$ cat src/rtl/ttm4_clock_gen.sv
// ttm4_clock_gen: clock and reset conditioner for the TTM4 emulator CPU core.
// Generates the slow emulated CPU clock (stop / slow / fast / manual step),
// the CPU clear, a one-cycle rise marker and an optional rise counter.
// Optional feature macro: TTM4_CLKGEN_CYCLE_COUNTER_EN (enables CYCLES counter).
module ttm4_clock_gen #(
  parameter int unsigned HALF_SLOW = 25000000,
  parameter int unsigned HALF_FAST = 2500000,
  parameter int unsigned STEP_HIGH = 25000,
  parameter int unsigned DEBOUNCE  = 500000
) (
  input  logic        CK,
  input  logic        nCLR,
  input  logic [1:0]  MODE,
  input  logic        nSTEP,
  output logic        CPU_CK,
  output logic        CPU_nCLR,
  output logic        TICK,
  output logic [15:0] CYCLES
);

  localparam int unsigned MAX_AB = (HALF_SLOW > HALF_FAST) ? HALF_SLOW : HALF_FAST;
  localparam int unsigned MAX_CD = (STEP_HIGH > DEBOUNCE) ? STEP_HIGH : DEBOUNCE;
  localparam int unsigned MAXP   = (MAX_AB > MAX_CD) ? MAX_AB : MAX_CD;
  localparam int unsigned CW     = $clog2(MAXP);

  localparam logic [CW-1:0] SLOW_END = CW'(HALF_SLOW - 1);
  localparam logic [CW-1:0] FAST_END = CW'(HALF_FAST - 1);
  localparam logic [CW-1:0] STEP_END = CW'(STEP_HIGH - 1);
  localparam logic [CW-1:0] DB_END   = CW'(DEBOUNCE - 1);

  typedef enum logic {LOW, HIGH} state_t;

  logic [1:0]    mode_s1, mode_s2;
  logic          nstep_s1, nstep_s2;
  logic          clr_s1, clr_q;
  logic          stable;
  logic [CW-1:0] db_cnt;
  logic          step_req;
  logic          mode_chg;
  logic [CW-1:0] half_end;
  state_t        state, state_n;
  logic [CW-1:0] cnt, cnt_n;
  logic [CW-1:0] len, len_n;
  logic          tick_q;

  // Two-flop synchronisers for the switches, the button and the reset release
  always_ff @(posedge CK or negedge nCLR) begin
    if (!nCLR) begin
      mode_s1  <= '0;
      mode_s2  <= '0;
      nstep_s1 <= 1'b1;
      nstep_s2 <= 1'b1;
      clr_s1   <= 1'b0;
      clr_q    <= 1'b0;
    end else begin
      mode_s1  <= MODE;
      mode_s2  <= mode_s1;
      nstep_s1 <= nSTEP;
      nstep_s2 <= nstep_s1;
      clr_s1   <= 1'b1;
      clr_q    <= clr_s1;
    end
  end

  // Debounce: accept a new button level after DEBOUNCE cycles of disagreement
  always_ff @(posedge CK or negedge nCLR) begin
    if (!nCLR) begin
      stable <= 1'b1;
      db_cnt <= '0;
    end else if (nstep_s2 == stable) begin
      db_cnt <= '0;
    end else if (db_cnt == DB_END) begin
      stable <= nstep_s2;
      db_cnt <= '0;
    end else begin
      db_cnt <= db_cnt + 1'b1;
    end
  end

  // Press event is the accepting cycle itself so the FSM reacts on the same edge
  assign step_req = stable && !nstep_s2 && (db_cnt == DB_END);
  // Synced mode is about to change on this edge
  assign mode_chg = (mode_s1 != mode_s2);
  assign half_end = (mode_s2 == 2'b01) ? SLOW_END : FAST_END;

  // CPU clock phase register
  always_ff @(posedge CK or negedge nCLR) begin
    if (!nCLR) begin
      state  <= LOW;
      cnt    <= '0;
      len    <= '0;
      tick_q <= 1'b0;
    end else begin
      state  <= state_n;
      cnt    <= cnt_n;
      len    <= len_n;
      tick_q <= (state == LOW) && (state_n == HIGH);
    end
  end

  // Next phase: low half counts per mode, high half runs its latched length out
  always_comb begin
    state_n = state;
    cnt_n   = cnt;
    len_n   = len;
    unique case (state)
      LOW: begin
        if (!clr_q || mode_chg) begin
          cnt_n = '0;
        end else begin
          unique case (mode_s2)
            2'b01, 2'b10: begin
              if (cnt == half_end) begin
                state_n = HIGH;
                len_n   = half_end;
                cnt_n   = '0;
              end else begin
                cnt_n = cnt + 1'b1;
              end
            end
            2'b11: begin
              cnt_n = '0;
              if (step_req) begin
                state_n = HIGH;
                len_n   = STEP_END;
              end
            end
            default: cnt_n = '0;
          endcase
        end
      end
      HIGH: begin
        if (cnt == len) begin
          state_n = LOW;
          cnt_n   = '0;
        end else begin
          cnt_n = cnt + 1'b1;
        end
      end
      default: begin
        state_n = LOW;
        cnt_n   = '0;
      end
    endcase
  end

  assign CPU_CK   = (state == HIGH);
  assign CPU_nCLR = clr_q;
  assign TICK     = tick_q;

`ifdef TTM4_CLKGEN_CYCLE_COUNTER_EN
  logic [15:0] cyc_q;

  // Count CPU clock rises, wrapping at 16 bits
  always_ff @(posedge CK or negedge nCLR) begin
    if (!nCLR) begin
      cyc_q <= '0;
    end else if (tick_q) begin
      cyc_q <= cyc_q + 16'd1;
    end
  end

  assign CYCLES = cyc_q;
`else
  assign CYCLES = '0;
`endif

endmodule
$ cat config.mk
export PLATFORM = asap7
export DESIGN_NAME = ttm4_clock_gen
export DESIGN_NICKNAME = d
export VERILOG_FILES = /design/src/rtl/ttm4_clock_gen.sv
export SDC_FILE = /design/constraint.sdc
export NUM_CORES = 1
export LEC_CHECK = 0
export BUFFER_PORTS_ARGS = -buffer_cell BUFx2_ASAP7_75t_R
export CAP_MARGIN = 20
export CORE_ASPECT_RATIO = 2
export CORE_UTILIZATION = 55
export CORNER = BC
export DETAILED_ROUTE_END_ITERATION = 16
export PLACE_DENSITY = 0.84
export SETUP_SLACK_MARGIN = 30.0
export SKIP_LAST_GASP = 1
export SYNTH_ARGS = -nofsm -noshare
export SYNTH_HDL_FRONTEND = slang
export SYNTH_SLANG_ARGS = --single-unit
$ cat constraint.sdc
# times in ps, capacitances in fF
create_clock -name CK -period 290 [get_ports CK]
set_clock_uncertainty 5 [all_clocks]
set_input_delay 14.5 -clock CK [delete_from_list [all_inputs] [get_ports CK]]
set_output_delay 14.5 -clock CK [all_outputs]
set_load 5 [all_outputs]
======== Word-level counts from Yosys, hierarchy flattened ========
Index checks and enable logic that the tools add are counted.
cells by class
  bitwise logic cells ..................... 3
  add/sub/neg operators ................... 2
  multiplexer cells ....................... 17
  equal/unequal tests ..................... 10
  reduce and logical (&&, ||, !) cells .... 10
operators by type and width
  cell                     count
  $mux W25                 9
  $pmux W25 S2             2
  $add A25 B1 Y25 const B  2
  $eq A25 B25 Y1           2
  $eq A25 B19 Y1 const B   1
  $reduce_and A5 Y1        1
  $eq A2 B2 Y1 const B     2
  $mux W1                  4
  $ne A2 B2 Y1 const B     2
  $pmux W1 S2              2
  $logic_and A1 B1 Y1      3
  $not A1 Y1               3
  $eq A2 B1 Y1 const B     1
  $logic_not A1 Y1         2
  $ne A2 B2 Y1             1
  $reduce_and A2 Y1        1
  $reduce_bool A2 Y1       1
  $reduce_or A2 Y1         1
  $eq A1 B1 Y1             1
  $logic_or A1 B1 Y1       1
word-level totals
  register bits ........................... 86
  input port bits ......................... 5
  word-level logic and storage cells ...... 54
  output and inout bits ................... 19

======== Depth between registers and ports, before layout ========
Gate-level depths: netlist (run 1).
  word-level depth ........................ 8
  gate-level depth with buffers ........... 10

======== Worst setup path after synthesis (run 1) ========
OpenSTA, ideal clock, no wires.
  kind .................................... reg2reg
  start ................................... register db_cnt[0]
  end ..................................... register db_cnt[24]
  arrival ................................. 262.6 ps
  cell stages (with the launch flop) ...... 8
  path slack .............................. 7.9 ps
  period minus slack after synthesis ...... 282.1 ps
  path buffers ............................ 1
  cells stage by stage .................... DFFASRHQNx1 -> OR5x1 -> OR5x1 -> BUFx3 -> OR3x1 -> OR5x1 -> XOR2x2 -> AND2x4
between the ends
  longest elaborated chain between the ends .. 3
  elaborated cells between the ends (all ways) .. 4
RTL lines
  element                                                   RTL line  text
  from (decl)                                               37        logic [CW-1:0] db_cnt;
  from (signal assigned)                                    76        db_cnt <= db_cnt + 1'b1;
  $add A25 B1 Y25 / $eq A25 B19 Y1 (equally long branches)  76, 72
  $mux W25 (*)                                              72        end else if (db_cnt == DB_END) begin
  $mux W25 (*)                                              70        end else if (nstep_s2 == stable) begin
Mark *: on every way between the ends. The rest lies on a longest branch, timed or not.
A chain may end at the register's enable or synchronous reset.

======== Final worst setup path (run 1) ========
  start ................................... register cnt[19]
  end ..................................... register cnt[7]
between the ends
  longest elaborated chain between the ends .. 5
  elaborated cells between the ends (all ways) .. 7
RTL lines
  element                 RTL line  text
  from (decl)             42        logic [CW-1:0] cnt, cnt_n;
  from (signal assigned)  95        cnt <= cnt_n;
  $eq A25 B25 Y1          113       if (cnt == half_end) begin
  $mux W25                113
  $mux W25                111       unique case (mode_s2)
  $mux W25                108       if (!clr_q || mode_chg) begin
  $pmux W25 S2 (*)        106       unique case (state)
  net cnt_n[7]            42
Mark *: on every way through the listed nets, which the timed path passes. The rest lies on a longest branch.

==> flow_metrics.env, run 1 <==
export IMPL_synth_seq_area_share_pct=46.64
export IMPL_final_common_cell="TIEHIx1"
export IMPL_avgSynthCellArea_um2=0.1433
export IMPL_coreArea_um2=95.92
export IMPL_diodes=0
export IMPL_final_nets=497
export IMPL_cts_buffers=9
export IMPL_r2r_slack_ps=30
export IMPL_cts_tree="done"
export IMPL_synthCells=380
export IMPL_setup_viol_count_final=0
export IMPL_startpoint_type="flop"
export IMPL_holdPathStages=5
export IMPL_ys_types=31
export IMPL_io_pins=24
export IMPL_dieArea_um2=145.2
export IMPL_drive_gt1_share_pct=27.57
export IMPL_end_kind="flop"
export IMPL_p_leak_uw=0.03164
export IMPL_synthTopCellsByArea="DFFASRHQNx1 47%, AND3x1 5.9%, NAND2x1 5.9%"
export IMPL_die_w_um=9.036
export IMPL_dp_cells=554
export IMPL_finalWeightedCongestion=0.5890
export IMPL_syn2layout_area_growth_pct=19.12
export IMPL_cts_root_buf="BUFx4"
export IMPL_r2r_end="cnt[7]$_DFF_PN0_"
export IMPL_synth_top_area_cell="DFFASRHQNx1"
export IMPL_grt_usage_pct=9.118
export IMPL_ant_nets=0
export IMPL_synth_seq_cells=67
export IMPL_n_fill_cell=518
export IMPL_post_drt_wl_per_cell_um=1.711
export IMPL_fp_dieH_um=16.07
export IMPL_arrival_ps=298
export IMPL_stdcell_count=599
export IMPL_cts_sinks=67
export IMPL_min_path_type="input port to flop"
export IMPL_rows=51
export IMPL_first_global_vias=3616
export IMPL_synth_flop_cell="DFFASRHQNx1"
export IMPL_h_tree_depth=3
export IMPL_maxSlewHeadroom_pct=70.61
export IMPL_routed_wl_um=1025
export IMPL_final_cell_mix="68 x TIEHIx1, 67 x DFFASRHQNx1, 37 x NAND2x1, 37 x AND3x1, 34 x INVx1"
export IMPL_hold_viol=0
export IMPL_dp_hpwl_um=766.4
export IMPL_max_cap_violations=0
export IMPL_required_ps=328
export IMPL_vias=3782
export IMPL_clk_latency_ps=47
export IMPL_drv_slew=0
export IMPL_yosysTopAreaCellShare_pct=46.64
export IMPL_drt_iter0_markers=63
export IMPL_period_share_pct=89.70
export IMPL_drc=0
export IMPL_layout_min_cycle_time_ps=260.1
export IMPL_r2r_start="cnt[19]$_DFF_PN0_"
export IMPL_hold_end="mode_s1[1]$_DFF_PN0_"
export IMPL_outcome="complete, no violations"
export IMPL_ys_warn_count=1
export IMPL_clkTransAtPathRegs_ps=17
export IMPL_viasPerCell=6.314
export IMPL_overflow=0
export IMPL_start_util_pct=56.77
export IMPL_ff2ff_path_depth=7
export IMPL_worstSetupPathType="flop to flop"
export IMPL_power_density_mw_per_mm2=8506
export IMPL_grt_pass1_wl_um=1666
export IMPL_grt_max_degree=37
export IMPL_cts_buffer_depth=2
export IMPL_vdd_drop_max_v=0.003018
export IMPL_path_max_fanout=25
export IMPL_fin_tns_setup_ps=0
export IMPL_rsz0062_at_grt="no"
export IMPL_tightest_slew_ps=94.05
export IMPL_hold_start="MODE[1]"
export IMPL_async_reset_ff_share_pct=100.0
export IMPL_io_buffer_count=7
export IMPL_drt_first_pass_iters=4
export IMPL_synth_area_um2=54.46
export IMPL_max_freq_mhz=3844
cells by family after synthesis:
kind of cell    after synthesis  share of synthesized area [%]
compound gates               43                          9.290
xor+xnor                     18                          5.301
buf+inv                      69                          7.523
flops                        67                          46.64
other cells                   2                         0.1606
simple gates                181                          31.08
power by group:
| group | switching [uW] | internal [uW] | total (uW) |
|---|---|---|---|
| Sequential | 2.74 | 203 | 206 |
| Clock | 126 | 159 | 285 |
| Combinational | 41.5 | 19.1 | 60.5 |
| Total | 170 | 382 | 552 |
cells in the mapped netlist, types with 2 or more instances:
cell type,count
DFFASRHQNx1,67
AND3x1,37
NAND2x1,37
INVx1,34
BUFx2,31
OR3x1,21
AND2x2,17
OAI21x1,15
OR2x2,14
OR4x1,13
XOR2x2,13
NOR2x1,11
OA211x2,11
OR5x1,11
AND4x1,8
AND5x1,8
AO21x1,5
XNOR2x2,5
BUFx3,4
AOI21x1,3
OA21x2,3
AO22x1,2
NOR3x1,2
critical path, cell delays in order (launching register included):
cell and delay, ps:
DFFASRHQNx1 57, OR5x1 43, OR4x1 31, OAI21x1 8
OA211x2 34, OAI22x1 14, BUFx4f 21, AND2x2 26
how the worst max path moves through the flow:
| stage | startpoint | endpoint | cells past startpoint |
|---|---|---|---|
| 6_report | cnt[19]$_DFF_PN0_ | cnt[7]$_DFF_PN0_ | 7 |
| 5_1_grt | cnt[6]$_DFF_PN0_ | cnt[22]$_DFF_PN0_ | 6 |
| 2_1_floorplan | db_cnt[1]$_DFF_PN0_ | db_cnt[24]$_DFF_PN0_ | 7 |
| 3_3_place_gp | db_cnt[1]$_DFF_PN0_ | db_cnt[24]$_DFF_PN0_ | 6 |
| 3_5_place_dp | db_cnt[1]$_DFF_PN0_ | db_cnt[24]$_DFF_PN0_ | 6 |
| 4_1_cts | db_cnt[2]$_DFF_PN0_ | db_cnt[24]$_DFF_PN0_ | 6 |
registers in the layout, summed over array words and instances (netlist names), 2 cells and up:
register and cells:
cnt 25, db_cnt 25, len 6, mode_s1 2, mode_s2 2
final cells by class:
class,instances,area (um^2),share of cell area [%]
tie,84,3.674,5.664
tap,102,2.974,4.585
inverter,34,1.487,2.293
timing repair buffer,54,4.461,6.878
sequential,67,25.40,39.15
clock buffer,14,1.808,2.787
clock inverter,2,0.1750,0.2697
multi-input combinational,242,24.89,38.37
metal layers:
metal / vias to the layer above / wire length [um] / track usage, % / share of wire, %
M7: - / 0 / 0 / 0
M6: 0 / 0 / 0 / 0
M5: 0 / 51 / 3.940 / 5.0
M4: 48 / 58 / 2.076 / 5.7
M3: 211 / 616 / 21.83 / 60
M2: 2089 / 298 / 15.89 / 29
M1: 1434 / - / - / -
through the flow:
step           power [uW]  cell area, um^2  hold WS (ps)  util (%)  worst slack [ps]
2_1_floorplan       257.0            58.06        -16.29         -             15.98
6_report            551.8            64.87         8.209     67.62             29.87
3_3_place_gp        264.2            60.55         10.57     63.13             32.50
4_1_cts             552.5            64.06         6.884     66.79             28.94
5_1_grt             565.6            64.87         7.093     67.62             29.73
3_5_place_dp        265.0            60.55         10.65     63.13             26.76
timing repair:
action                                  CTS  global route
hold endpoints to repair                 31             0
hold buffers                             17             0
pin swaps                                 0             1
gates resized for setup                   1             1
setup buffers                             3             9
endpoints found under the setup margin    8            22
No activity file was read; power rests on OpenSTA's default activity.
==> run 2: changes to the inputs <==
--- a/config.mk
+++ b/config.mk
@@ -5,12 +5,15 @@
 export SDC_FILE = /design/constraint.sdc
 export NUM_CORES = 1
 export LEC_CHECK = 0
+export ABC_AREA = 1
 export BUFFER_PORTS_ARGS = -buffer_cell BUFx2_ASAP7_75t_R
 export CAP_MARGIN = 20
 export CORE_ASPECT_RATIO = 2
 export CORE_UTILIZATION = 55
 export CORNER = BC
 export DETAILED_ROUTE_END_ITERATION = 16
+export GPL_TIMING_DRIVEN = 0
+export MAX_ROUTING_LAYER = M5
 export PLACE_DENSITY = 0.84
 export SETUP_SLACK_MARGIN = 30.0
 export SKIP_LAST_GASP = 1
==> flow_metrics.env, run 2 <==
export IMPL_period_share_pct=85.28
export IMPL_maxSlewHeadroom_pct=27.72
export IMPL_vdd_drop_max_v=0.003652
export IMPL_synthTopCellsByArea="DFFASRHQNx1 39%, NOR2x1 7.6%, NAND2x1 7.4%"
export IMPL_final_cell_mix="68 x TIEHIx1, 67 x DFFASRHQNx1, 63 x INVx1, 57 x NOR2x1, 56 x NAND2x1"
export IMPL_end_kind="flop"
export IMPL_diodes=0
export IMPL_dp_hpwl_um=777.1
export IMPL_max_cap_violations=0
export IMPL_post_drt_wl_per_cell_um=1.466
export IMPL_viasPerCell=5.845
export IMPL_first_global_vias=3977
export IMPL_h_tree_depth=3
export IMPL_ys_warn_count=1
export IMPL_setup_viol_count_final=0
export IMPL_fin_area_um2=75.85
export IMPL_postPlaceCellArea_um2=73.24
export IMPL_power_density_mw_per_mm2=10500
export IMPL_avgSynthCellArea_um2=0.1368
export IMPL_fin_tns_setup_ps=0
export IMPL_rsz0062_at_grt="no"
export IMPL_drt_first_pass_iters=3
export IMPL_arrival_ps=275
export IMPL_clkTransAtPathRegs_ps=18
export IMPL_grt_max_degree=68
export IMPL_cts_buffer_depth=2
export IMPL_synth_flop_cell="DFFASRHQNx1"
export IMPL_fp_dieH_um=17.47
export IMPL_synth_most_common_cell="DFFASRHQNx1"
export IMPL_routed_wl_um=1042
export IMPL_cts_buffers=9
export IMPL_stdcell_count=711
export IMPL_synthTopCellsByCount="67 x DFFASRHQNx1, 64 x INVx1, 57 x NOR2x1, 56 x NAND2x1, 37 x AOI21x1"
export IMPL_final_common_cell="TIEHIx1"
export IMPL_ant_nets=0
export IMPL_cts_sinks=67
export IMPL_tightest_slew_ps=231.3
export IMPL_max_freq_mhz=4044
export IMPL_async_reset_ff_share_pct=100.0
export IMPL_outcome="complete, no violations"
export IMPL_grt_usage_pct=10.42
export IMPL_drive_gt1_share_pct=23.79
export IMPL_cts_root_buf="BUFx4"
export IMPL_drv_slew=0
export IMPL_path_max_fanout=10
export IMPL_dp_cells=684
export IMPL_drc=0
export IMPL_ys_types=38
export IMPL_power_uw=796.5
export IMPL_synth_seq_area_share_pct=38.59
export IMPL_cts_tree="done"
export IMPL_layout_min_cycle_time_ps=247.3
export IMPL_dieArea_um2=170.1
export IMPL_io_buffer_count=7
export IMPL_overflow=0
export IMPL_coreArea_um2=118.0
export IMPL_startpoint_type="flop"
export IMPL_p_leak_uw=0.03704
export IMPL_yosysTopAreaCellShare_pct=38.59
export IMPL_hold_ws_ps=5.956
export IMPL_synth_seq_cells=67
export IMPL_synth_top_area_cell="DFFASRHQNx1"
export IMPL_hold_viol=0
export IMPL_start_util_pct=55.77
export IMPL_drt_iter0_markers=60
export IMPL_final_nets=598
export IMPL_synth_area_um2=65.81
export IMPL_reg_largest_list="cnt x25, db_cnt x25, len x6"
export IMPL_rows=57
export IMPL_worstSetupPathType="flop to flop"
export IMPL_clk_latency_ps=47
export IMPL_vias=4156
export IMPL_syn2layout_area_growth_pct=15.24
export IMPL_die_w_um=9.735
export IMPL_finalWeightedCongestion=0.5760
export IMPL_synthCells=481
export IMPL_min_path_type="input port to async pin"
export IMPL_grt_pass1_wl_um=1780
export IMPL_io_pins=24
export IMPL_required_ps=318
## run 2: cell types whose count changed after synthesis, sizes merged, moves of 10 or more
cell,before,now
AND3,37,27
AOI21,3,37
INV,34,69
NAND2,37,61
NAND3,0,14
NOR2,11,62
OA211,11,1
OR2,14,2
OR3,21,1
OR5,11,0
## run 2: logic make-up (layout without fill, tap and decap cells)
family	Yosys count	in the layout	share of synthesized area (%)
compound gates	79	79	13.60
xor+xnor	28	28	6.823
buf+inv	97	131	9.127
flops	67	67	38.59
other cells	2	84	0.1329
simple gates	208	208	31.72
## run 2: metal layers
metal	routed length, um	share of wire [%]	vias to the layer above	track usage (%)
M3	543	52	169	16.98
M1	-	-	1651	-
M6	0	0	0	-
M2	403	39	2305	17.69
M7	0	0	-	-
M5	30	2.9	0	2.486
M4	64	6.1	31	1.665
## run 2: power by group
part | switching [uW] | internal (uW)
combinational | 150 | 100
clock | 120 | 138
sequential | 31.5 | 257
## run 2: worst paths after layout
| check | end | startpoint | slack [ps] | depth (start not counted) |
|---|---|---|---|---|
| setup / recovery | cnt[9]$_DFF_PN0_ | cnt[0]$_DFF_PN0_ | 43 | 10 |
| hold / removal | db_cnt[15]$_DFF_PN0_ | nCLR | 6 | 1 |
| setup reg to reg | cnt[9]$_DFF_PN0_ | cnt[0]$_DFF_PN0_ | 43 | 10 |
| hold reg to reg | CPU_nCLR$_DFF_PN0_ | clr_s1$_DFF_PN0_ | 28 | 1 |
| max in group asynchronous | stable$_DFFE_PN1P_ | nCLR | 189 | 1 |
| min in group CK | nstep_s1$_DFF_PN1_ | nSTEP | 9 | 5 |
## run 2: layout make-up
type                            instances  area [um^2]
Buffer                                 28        2.741
Inverter                               69        3.281
Timing Repair Buffer                   19        1.385
Clock inverter                          1      0.07290
Multi-Input combinational cell        315        34.32
Fill cell                             617        42.17
Clock buffer                           14        1.648
Tie cell                               84        3.674
Sequential cell                        67        25.40
Tap cell                              114        3.324
## run 2: worst max-delay path, cell delays in order (launching register included)
cell and delay, ps:
DFFASRHQNx1 49, NOR2x1 23, AND2x2 26, NAND2x1 15, NOR2x2 14, NAND3x2 15, NAND2x2 18, INVx5 11
NAND2x2 18, BUFx12f 22, AOI21x1 10
## run 2: per-stage QoR
step	util, %	setup slack, ps
after global placement	62.06	41.16
after floorplan	-	60.27
after detailed placement	62.06	40.08
after CTS	64.26	38.25
final	64.27	42.70
after global routing	64.27	34.12
## run 2: repair_timing
| item | CTS | global route |
|---|---|---|
| hold buffers | 12 | 0 |
| endpoints found under the setup margin | 0 | 16 |
| setup buffers | 0 | 0 |
| gates resized for setup | 0 | 1 |
| hold endpoints to repair | 3 | 0 |
==> run 3: changes to the inputs <==
--- a/config.mk
+++ b/config.mk
@@ -11,7 +11,9 @@
 export CORE_ASPECT_RATIO = 2
 export CORE_UTILIZATION = 55
 export CORNER = BC
+export CTS_BUF_LIST = BUFx4_ASAP7_75t_R
 export DETAILED_ROUTE_END_ITERATION = 16
+export GPL_ROUTABILITY_DRIVEN = 0
 export GPL_TIMING_DRIVEN = 0
 export MAX_ROUTING_LAYER = M5
 export PLACE_DENSITY = 0.84
==> flow_metrics.env, run 3 (synthesis results as in run 2) <==
export IMPL_multi_input_area_um2=34.32
export IMPL_first_global_vias=3969
export IMPL_cts_setup_buffers=0
export IMPL_io_pins=24
export IMPL_dp_hpwl_um=777.1
export IMPL_cts_buffer_depth=2
export IMPL_outcome="complete, no violations"
export IMPL_vdd_drop_max_v=0.003703
export IMPL_crit_top_cell="NAND2x2"
export IMPL_path_max_fanout=10
export IMPL_final_cell_mix="68 x TIEHIx1, 67 x DFFASRHQNx1, 63 x INVx1, 57 x NOR2x1, 56 x NAND2x1"
export IMPL_worstSetupPathType="flop to flop"
export IMPL_fin_tns_setup_ps=0
export IMPL_swShare_pct=40.03
export IMPL_ant_nets=0
export IMPL_crit_family="simple AND/OR/NAND/NOR gates"
export IMPL_cp_slowest_cell="DFFASRHQNx1"
export IMPL_cts_buffers=9
export IMPL_min_path_type="input port to async pin"
export IMPL_rsz0062_at_grt="no"
export IMPL_vias=4128
export IMPL_dieArea_um2=170.1
export IMPL_arrival_ps=275
export IMPL_drive_gt1_share_pct=23.79
export IMPL_drt_iter0_markers=74
export IMPL_comb_power_share_pct=33.2
export IMPL_diodes=0
export IMPL_period_share_pct=85.71
export IMPL_cts_root_buf="BUFx4"
export IMPL_hold_viol=0
export IMPL_fp_dieH_um=17.47
export IMPL_max_freq_mhz=4023
export IMPL_io_buffer_count=7
export IMPL_coreArea_um2=118.0
export IMPL_overflow=0
export IMPL_reg_largest_list="cnt x25, db_cnt x25, len x6"
export IMPL_grt_pass1_wl_um=1767
export IMPL_viasPerCell=5.806
export IMPL_rows=57
export IMPL_ff2ff_path_depth=10
export IMPL_post_drt_wl_per_cell_um=1.443
export IMPL_worstSetupStartpoint="cnt[0]$_DFF_PN0_"
export IMPL_start_util_pct=55.77
export IMPL_max_stage_delay_ps=50
export IMPL_power_share_clock_pct=28.6
export IMPL_cp_num_cells=10
export IMPL_routed_wl_um=1026
export IMPL_h_tree_depth=3
export IMPL_power_density_mw_per_mm2=9986
export IMPL_clk_latency_ps=47
export IMPL_drv_slew=0
export IMPL_final_common_cell="TIEHIx1"
export IMPL_tightest_slew_ps=220.9
export IMPL_drt_first_pass_iters=3
export IMPL_max_cap_violations=0
export IMPL_cp_num_buf_inv=2
export IMPL_final_seq_area_um2=25.40
export IMPL_layout_min_cycle_time_ps=248.6
export IMPL_grt_usage_pct=10.29
export IMPL_startpoint_type="flop"
export IMPL_n_fill_cell=625
export IMPL_cts_sinks=67
export IMPL_p_leak_uw=0.03667
export IMPL_power_uw=753.9
export IMPL_end_kind="flop"
export IMPL_r2r_end="cnt[7]$_DFF_PN0_"
export IMPL_final_nets=598
export IMPL_setup_viol_count_final=0
export IMPL_drc=0
export IMPL_cts_tree="done"
export IMPL_p_int_uw=452.1
export IMPL_r2r_slack_ps=41
export IMPL_cp_cell_sequence="NOR2x1 -> AND2x2 -> NAND2x1 -> NOR2x2 -> NAND3x2 -> NAND2x2 -> INVx5 -> NAND2x2 -> BUFx12f -> AOI21x1"
export IMPL_crit_path_end="cnt[7]$_DFF_PN0_"
export IMPL_r2r_start="cnt[0]$_DFF_PN0_"
export IMPL_clkTransAtPathRegs_ps=18
export IMPL_seqPwrFrac_pct=38.2
export IMPL_p_sw_uw=301.8
export IMPL_syn2layout_area_growth_pct=14.71
export IMPL_maxSlewHeadroom_pct=30.97
export IMPL_die_w_um=9.735
export IMPL_required_ps=317
export IMPL_grt_max_degree=68
run 3: changes by cell type in the layout (fill, tap and decap cells not counted):
cell    delta
INVx2      +3
BUFx2      -2
BUFx4      +2
BUFx12     -1
BUFx8      -2
run 3: repair_timing:
item | CTS | global route
endpoints found under the hold margin | 3 | 0
hold buffers | 12 | 0
setup endpoints to repair | 0 | 16
gates resized for setup | 0 | 1
run 3: area by class of cell:
type,instances,share of cell area (%)
repair buffers,19,1.835
multi-input cells,315,45.46
well taps,114,4.403
flip-flops and latches,67,33.64
inverters,69,4.345
tie cells,84,4.867
clock buffers,11,1.487
plain buffers,28,3.631
clock inverters,4,0.3283
run 3: power by group through the flow:
stage               clock [uW]  combinational, uW  sequential, uW
floorplan                    0                219             288
global placement             0                244             294
detailed placement           0                246             295
CTS                        219                250             288
global route               228                262             291
finish                     216                250             288
run 3: per-stage QoR:
step	cells	setup WS [ps]	instance area [um^2]	utilization [%]	hold slack [ps]
after floorplan	563	60.27	69.40	-	-16.29
after global placement	684	41.16	73.24	62.06	10.52
after detailed placement	684	40.08	73.24	62.06	10.61
after CTS	711	38.17	75.48	63.96	7.172
after global routing	711	33.68	75.50	63.97	7.638
final	711	41.43	75.50	63.97	7.447
run 3: worst min path at each step:
| stage | endpoint | from | depth (start not counted) |
|---|---|---|---|
| 2_1_floorplan | nstep_s1$_DFF_PN1_ | nCLR | 0 |
| 3_3_place_gp | nstep_s1$_DFF_PN1_ | nSTEP | 1 |
| 3_5_place_dp | mode_s1[1]$_DFF_PN0_ | MODE[1] | 1 |
| 4_1_cts | mode_s1[0]$_DFF_PN0_ | MODE[0] | 5 |
| 5_1_grt | nstep_s1$_DFF_PN1_ | nSTEP | 5 |
| 6_report | db_cnt[15]$_DFF_PN0_ | nCLR | 1 |
run 3: per-layer routing:
| metal | up-vias | routed length, um | track usage [%] |
|---|---|---|---|
| M1 | 1651 | - | - |
| M2 | 2264 | 396 | 17.61 |
| M3 | 179 | 533 | 16.73 |
| M4 | 34 | 66 | 1.525 |
| M5 | 0 | 30 | 2.486 |
| M6 | 0 | 0 | - |
| M7 | - | 0 | - |
